==> config.mk <==
export PLATFORM = asap7
export DESIGN_NAME = pipeline_regs
export DESIGN_NICKNAME = d
export VERILOG_FILES = /design/src/rtl/pipeline_regs.sv
export SDC_FILE = /design/constraint.sdc
export NUM_CORES = 1
export LEC_CHECK = 0
export BUFFER_PORTS_ARGS = -buffer_cell BUFx2_ASAP7_75t_R
export CAP_MARGIN = 5
export CORE_ASPECT_RATIO = 1.2
export CORE_MARGIN = 1
export CORE_UTILIZATION = 52
export CORNER = TC
export CTS_CLUSTER_DIAMETER = 5
export DETAILED_ROUTE_END_ITERATION = 12
export HOLD_SLACK_MARGIN = 12.0
export PLACE_DENSITY = 0.9
export SETUP_SLACK_MARGIN = 40.0
export SYNTH_ARGS = -nofsm -noshare
export SYNTH_HDL_FRONTEND = slang
export SYNTH_SLANG_ARGS = --single-unit
==> constraint.sdc <==
# times in ps, capacitances in fF
create_clock -name clock -period 270 [get_ports clock]
set_clock_uncertainty 5 [all_clocks]
set_input_delay 13.5 -clock clock [delete_from_list [all_inputs] [get_ports clock]]
set_output_delay 13.5 -clock clock [all_outputs]
set_load 1 [all_outputs]
==> src/rtl/pipeline_regs.sv <==
// pipeline_regs
// In-order pipeline register chain carrying a WIDTH-bit payload and a valid
// bit through STAGES registers (stage 0 = FD ... stage STAGES-1 = MW).
// Supports hold-and-bubble stalls, front-end flush on a resolved branch, and
// a built-in periodic stall generator. Flush outranks stall, stall outranks
// normal advance.

module pipeline_regs #(
    parameter int WIDTH        = 32,
    parameter int STAGES       = 4,
    parameter int HOLD_STAGES  = 1,
    parameter int FLUSH_STAGES = 2,
    parameter int STALL_PERIOD = 5,
    localparam int CNT_W       = (STALL_PERIOD > 1) ? $clog2(STALL_PERIOD) : 1
) (
    input  logic                      clock,
    input  logic                      reset,
    input  logic                      in_valid,
    input  logic [WIDTH-1:0]          in_data,
    input  logic                      stall_req,
    input  logic                      flush,
    input  logic                      auto_stall_en,
    output logic                      fetch_stall,
    output logic [STAGES-1:0]         stage_valid,
    output logic [STAGES*WIDTH-1:0]   stage_data,
    output logic                      out_valid,
    output logic [WIDTH-1:0]          out_data,
    output logic [CNT_W-1:0]          auto_count
);

    // Parameter sanity: a misconfigured chain is caught at elaboration.
    generate
        if (WIDTH < 1) begin : g_bad_width
            $error("pipeline_regs: WIDTH must be >= 1");
        end
        if (STAGES < 2) begin : g_bad_stages
            $error("pipeline_regs: STAGES must be >= 2");
        end
        if ((HOLD_STAGES < 1) || (HOLD_STAGES > STAGES - 1)) begin : g_bad_hold
            $error("pipeline_regs: HOLD_STAGES must be in 1..STAGES-1");
        end
        if ((FLUSH_STAGES < 1) || (FLUSH_STAGES > STAGES)) begin : g_bad_flush
            $error("pipeline_regs: FLUSH_STAGES must be in 1..STAGES");
        end
        if (STALL_PERIOD < 2) begin : g_bad_period
            $error("pipeline_regs: STALL_PERIOD must be >= 2");
        end
    endgenerate

    localparam logic [CNT_W-1:0] CNT_LAST = CNT_W'(STALL_PERIOD - 1);

    logic [CNT_W-1:0]             count_q;
    logic                         auto_stall;
    logic                         stall;
    logic [STAGES-1:0]            valid_q;
    logic [STAGES-1:0]            valid_d;
    logic [STAGES-1:0][WIDTH-1:0] data_q;
    logic [STAGES-1:0][WIDTH-1:0] data_d;

    // Periodic stall counter: runs 0..STALL_PERIOD-1 while enabled, parks at 0 otherwise.
    always_ff @(posedge clock) begin
        if (reset) begin
            count_q <= '0;
        end else if (!auto_stall_en) begin
            count_q <= '0;
        end else if (count_q == CNT_LAST) begin
            count_q <= '0;
        end else begin
            count_q <= count_q + 1'b1;
        end
    end

    // Stall sources combine by OR; fetch is never held on a flush or during reset.
    always_comb begin
        auto_stall  = auto_stall_en & (count_q != '0);
        stall       = stall_req | auto_stall;
        fetch_stall = stall & ~flush & ~reset;
    end

    // Next-state of every stage: flush beats stall, stall beats advance.
    always_comb begin
        valid_d = valid_q;
        data_d  = data_q;
        if (flush) begin
            valid_d[0] = 1'b0;
            for (int k = 1; k < STAGES; k++) begin
                if (k < FLUSH_STAGES) begin
                    valid_d[k] = 1'b0;
                end else begin
                    valid_d[k] = valid_q[k-1];
                    data_d[k]  = data_q[k-1];
                end
            end
        end else if (stall) begin
            for (int k = 1; k < STAGES; k++) begin
                if (k == HOLD_STAGES) begin
                    valid_d[k] = 1'b0;
                end else if (k > HOLD_STAGES) begin
                    valid_d[k] = valid_q[k-1];
                    data_d[k]  = data_q[k-1];
                end
            end
        end else begin
            valid_d[0] = in_valid;
            data_d[0]  = in_data;
            for (int k = 1; k < STAGES; k++) begin
                valid_d[k] = valid_q[k-1];
                data_d[k]  = data_q[k-1];
            end
        end
    end

    // Stage registers; reset clears both valid and payload so nothing stale leaks out.
    always_ff @(posedge clock) begin
        if (reset) begin
            valid_q <= '0;
            data_q  <= '0;
        end else begin
            valid_q <= valid_d;
            data_q  <= data_d;
        end
    end

    // Expose the stage registers and the writeback end of the chain.
    always_comb begin
        stage_valid = valid_q;
        stage_data  = data_q;
        out_valid   = valid_q[STAGES-1];
        out_data    = data_q[STAGES-1];
        auto_count  = count_q;
    end

endmodule
* After elaboration in Yosys (flattened, before gate mapping)
Cells that the tools add are included.
** Operators by class
- Bitwise gates (word level) :: 8
- Eq/ne operators :: 1
- Add/sub/neg operators :: 1
- Reductions and logical operators :: 5
** Operator list (count)
- $reduce_or A3 Y1 :: 2
- $not A1 Y1 :: 4
- $add A3 B1 Y3 const B :: 1
- $and A1 B1 Y1 :: 3
- $eq A3 B3 Y1 const B :: 1
- $reduce_bool A3 Y1 :: 1
- $reduce_and A2 Y1 :: 1
- $reduce_or A2 Y1 :: 1
- $or A1 B1 Y1 :: 1
** Word-level totals
- Flip-flop bits (word level) :: 135
- Output and inout bits :: 169

* Depth between registers and ports, before layout
- Depth after elaboration :: 5
- Depth in mapped cells :: 5
- Mapped depth without buffers :: 3

* Least setup slack after synthesis
No wires, ideal clock.
- Kind :: reg2reg
- Start point :: register count_q[0] (netlist: auto_count[0])
- End point :: register data_q, in the netlist stage_data[32]
- Stages on the path, launching flop included :: 5
- Slack :: 42.7 ps
- Setup time :: 19.7 ps
- Required time :: 245.3 ps
- Buffers on the path :: 1
- Arrival :: 202.6 ps
- Cells stage by stage :: DFFHQNx1 AND3x2 OAI21x1 BUFx6f AO21x1
** On the way
- Word-level cells in the longest chain between the ends :: 5
** RTL lines
- from (decl) :: RTL line 52 : logic [CNT_W-1:0] count_q;
- from (signal assigned) :: RTL line 69 : count_q <= count_q + 1'b1;
- $reduce_bool A3 Y1 :: RTL line 75 : auto_stall = auto_stall_en & (count_q != '0);
- $and A1 B1 Y1 :: RTL line 75
- $or A1 B1 Y1 :: RTL line 76 : stall = stall_req | auto_stall;
- $not A1 Y1 (no source line)
- $reduce_and A2 Y1 (no source line)
- to (signal assigned) :: RTL line 120 : data_q <= data_d;
- to (decl) :: RTL line 57 : logic [STAGES-1:0][WIDTH-1:0] data_q;
Every way passes these cells.
A chain may end at the register's enable or synchronous reset.

* Worst setup path in the final report
- Start point :: register count_q[0] (netlist: auto_count[0])
- End point :: output port fetch_stall
** On the way
- Word-level cells in the longest chain between the ends :: 5
** RTL lines
- $reduce_bool A3 Y1 :: RTL line 75
- $and A1 B1 Y1 :: RTL line 75
- $or A1 B1 Y1 :: RTL line 76
- $and A1 B1 Y1 (2 in series) :: RTL line 77 : fetch_stall = stall & ~flush & ~reset;
- to (decl) :: RTL line 23 : output logic fetch_stall,
Every way passes these cells.

==> tab_implementation.tex <==
\begin{tabular}{lr}
\hline
Metric & Value \\
\hline
\multicolumn{2}{l}{\textbf{STA}} \\
Setup repair after global routing missed its margin & yes \\
Final count of negative-setup-slack endpoints & 0 \\
Relative slew margins & 72.3\% \\
Fraction of the cycle the final worst path needs & 90.0\% \\
Number of failing hold endpoints at the final stage & 0 \\
Setup TNS & 0 ps \\
Actual slew at the worst max-slew pin & 88.7 ps \\
Final Max Slew Viols & 0 \\
F\_max & 4.12 GHz \\
Minimum period implied by the final worst setup slack & 243 ps \\
\multicolumn{2}{l}{\textbf{Place}} \\
Number of placed instances, taps included & 870 \\
Weighted congestion reported at the end of routability-driven placement & 0.547 \\
Total placed instance area & 93.1 um\^{}2 \\
HPWL reported at the end of detailed placement & 1190 um \\
Total of buffers placed on input and output ports & 206 \\
\multicolumn{2}{l}{\textbf{Synthesis}} \\
Main combinational cell family by area after synthesis & compound AO/OA/AOI/OAI gates \\
Cell with the most instances after synthesis & INVx1 \\
Number of synthesized register bits & 135 \\
Adder-cell share of the synthesized area & 0\% \\
Xor/xnor cell area share of the yosys netlist & 0.203\% \\
Number of distinct library cells after synthesis & 22 \\
Share of Yosys cell area claimed by the top area cell type & 49.7\% \\
Biggest area contributors in the synthesized netlist & DFFHQNx1, NOR2x1, INVx1, AOI221x1, BUFx2 \\
Average size of a mapped cell & 0.127 um\^{}2 \\
Share of async-settable or async-resettable flops after synthesis & 0\% \\
Dominant cell type by area after synthesis & DFFHQNx1 \\
Post-synthesis net count & 660 \\
Proportion of synthesized chip area in sequential cells & 49.7\% \\
Fraction of the mapped netlist area in compound gates & 17.5\% \\
Number of cells produced by synthesis & 622 \\
Synth Cell Area & 79.2 um\^{}2 \\
Simple-Gate Fraction of Synth Area & 15.7\% \\
List of most frequent post-synthesis cells & INVx1, DFFHQNx1, NOR2x1 \\
Number of warnings reported in the yosys synthesis log & 1 \\
Synth Flop Type & DFFHQNx1 \\
\multicolumn{2}{l}{\textbf{Worst setup path}} \\
R2R setup slack & 30 ps \\
Critical Path RT & 252 ps \\
Beginning of the critical path & auto\_count[0]\$\_SDFF\_PP0\_ \\
Data arrival time of the critical path & 224 ps \\
Worst path max stage delay & 58 ps \\
Buffers plus inverters on the worst setup path & 1 \\
Worst r2r src & auto\_count[2]\$\_SDFF\_PP0\_ \\
Slowest CP cell & DFFHQNx1 \\
Worst R2R Path Depth & 6 \\
Worst Setup Path Type & flip-flop to output port \\
Startpoint type of the worst setup path & flip-flop \\
Critical Path End & fetch\_stall \\
Cell depth of the worst setup path & 4 \\
Setup crit end kind & output port \\
End of the worst register-to-register path & stage\_data[29]\$\_SDFFE\_PP0P\_ \\
Cell family with most CP delay & flip-flops \\
Critical path, cell by cell & NAND3x1 -> AOI21x1 -> NOR3x1 -> BUFx3 \\
Largest fanout on the critical path & 2 \\
\multicolumn{2}{l}{\textbf{Die}} \\
Initial standard-cell utilization of the core & 53.3\% \\
Vertical die dimension & 15.5 um \\
Number of core rows & 49 \\
Core ar. & 149 um\^{}2 \\
\# IOs & 207 \\
Die ar. & 206 um\^{}2 \\
Horizontal die dimension & 13.3 um \\
\multicolumn{2}{l}{\textbf{Final layout}} \\
Number of nets in the layout & 956 \\
Area Growth Syn to Fin & 38.8\% \\
Layout filler cell count & 636 \\
Fraction of layout cells with a size suffix above 1 & 45.6\% \\
Non-Filler Instances & 1029 \\
Layout Utilization & 74.0\% \\
Final Cell Area & 110 um\^{}2 \\
Number of inserted diodes & 0 \\
\multicolumn{2}{l}{\textbf{Routing}} \\
Number of search-and-repair iterations in the first detailed-routing pass & 4 \\
Average detailed-routed wire length per instance & 1.84 um \\
Routed wire length on M3 & 1010 um \\
Count of antenna-violating nets left after detailed routing & 0 \\
Count of vias placed by the detailed router & 6192 \\
Wire length on M4 & 192 um \\
Total detailed-routing wirelength & 1900 um \\
Mean number of vias per cell & 6.02 \\
Detailed-route DRC error count & 0 \\
Initial drt markers & 120 \\
Detailed-routing wirelength on M2 & 579 um \\
\multicolumn{2}{l}{\textbf{Run status}} \\
Outcome & complete, no violations \\
\multicolumn{2}{l}{\textbf{Global routing}} \\
Remaining Overflow, GRT & 0 \\
All-layer global routing usage & 10.7\% \\
Vias in the first global route & 5980 \\
First-pass GRT wire length & 2840 um \\
Largest net degree at the start of global routing & 40 \\
\multicolumn{2}{l}{\textbf{Hold path}} \\
Number of instances on the worst hold path & 7 \\
Type of the tightest min-delay check & input pin to flip-flop \\
Hold Path Origin & in\_data[21] \\
\multicolumn{2}{l}{\textbf{Power}} \\
Internal Pwr Total & 1.10 mW \\
Switching share of power & 25.1\% \\
Power density over cell area & 13300 nW/um\^{}2 \\
Clock group share of total power & 45.9\% \\
Worst VDD drop & 10.2 mV \\
Leakage power figure & 107 nW \\
Part of the total power dissipated in combinational logic & 10.8\% \\
Switching power summed over all nets & 368 uW \\
Post-layout power & 1.47 mW \\
Relative contribution of sequential cells to total power & 43.3\% \\
\multicolumn{2}{l}{\textbf{Clock network}} \\
Clock tree root buffer cell & BUFx4 \\
\# H-tree levels & 4 \\
Count of clock tree sinks & 135 \\
Clock buffer count from CTS & 17 \\
CTS clk-pin slew, worst paths & 17 ps \\
Clock Path Buffers & 2 \\
Clock Latency Late Sink & 84 ps \\
Clock tree from TritonCTS & built \\
\multicolumn{2}{l}{\textbf{Flow run}} \\
Max cap viols & 0 \\
\hline
\end{tabular}
[area by class of cell]
type / instances / area (um^2) / share of cell area, %
sequential: 135 / 39.4 / 35.8
tap: 98 / 2.86 / 2.60
clock buffer: 21 / 4.75 / 4.32
timing repair buffer: 351 / 27.6 / 25.1
inverter: 169 / 7.42 / 6.75
clock inverter: 11 / 1.40 / 1.27
multi-input combinational: 244 / 26.6 / 24.2
[worst min-delay path by stage]
| stage | endpoint |
|---|---|
| finish | stage_data[21]$_SDFFE_PP0P_ |
| global route | stage_data[21]$_SDFFE_PP0P_ |
| CTS | stage_data[22]$_SDFFE_PP0P_ |
| detailed placement | auto_count[1]$_SDFF_PP0_ |
| global placement | auto_count[1]$_SDFF_PP0_ |
| floorplan | auto_count[1]$_SDFF_PP0_ |
[power groups by stage]
stage / sequential [mW] / clock (mW) / combinational, mW
floorplan: 0.652 / 0 / 0.0827
global placement: 0.654 / 0 / 0.115
detailed placement: 0.655 / 0 / 0.116
CTS: 0.635 / 0.675 / 0.144
global route: 0.635 / 0.693 / 0.166
finish: 0.635 / 0.672 / 0.159
[registers in the layout, summed over array words and instances, names as in the netlist]
name and cells:
out_data 32, stage_data 96, auto_count 3, stage_valid 4
[cells by family (layout without fill, tap and decap cells)]
logic type | after synthesis | in the layout
buffers and inverters | 243 | 552
DFF | 135 | 135
and+or+nand+nor | 140 | 140
AOI/OAI and AO/OA | 103 | 103
xor gates and xnor gates | 1 | 1
[worst min-delay path, cell delays in order]
cell      delay (ps)
BUFx2             13
BUFx2             16
BUFx2             15
OR3x1             13
BUFx2             16
INVx1              7
AOI221x1          10
[routing by layer]
| layer | global-route usage, % | share of wire (%) | vias up |
|---|---|---|---|
| M6 | 0 | 0 | 6 |
| M7 | 0.467 | 0.42 | - |
| M2 | 18.9 | 31 | 3169 |
| M5 | 4.84 | 5.8 | 6 |
| M4 | 4.35 | 10 | 145 |
| M1 | - | - | 2465 |
| M3 | 23.7 | 53 | 401 |
[layout by cell type, fill, tap and decap left out, drive strengths merged, types with 3 or more instances in the layout]
cell type / instances
AND3: 3
AO21: 34
AOI221: 32
BUF: 372
DFFHQN: 135
INV: 179
NOR2: 100
OA211: 35
OR3: 32
[timing repair]
item | 4_1_cts | 5_1_grt
endpoints found under the hold margin | 82 | 0
gates resized for setup | 7 | 21
pin swaps | 3 | 4
endpoints found under the setup margin | 48 | 59
gates cloned | 0 | 7
setup buffers | 5 | 6
hold buffers | 109 | 0
[per-stage QoR]
step / hold WS [ps] / worst slack [ps]
2_1_floorplan: 11.1 / 42.7
3_3_place_gp: 42.4 / 37.2
3_5_place_dp: 42.2 / 34.7
4_1_cts: 14.2 / 25.2
5_1_grt: 18.6 / 22.2
6_report: 18.5 / 27.0
Note: power is estimated with default switching activity, not from simulation.
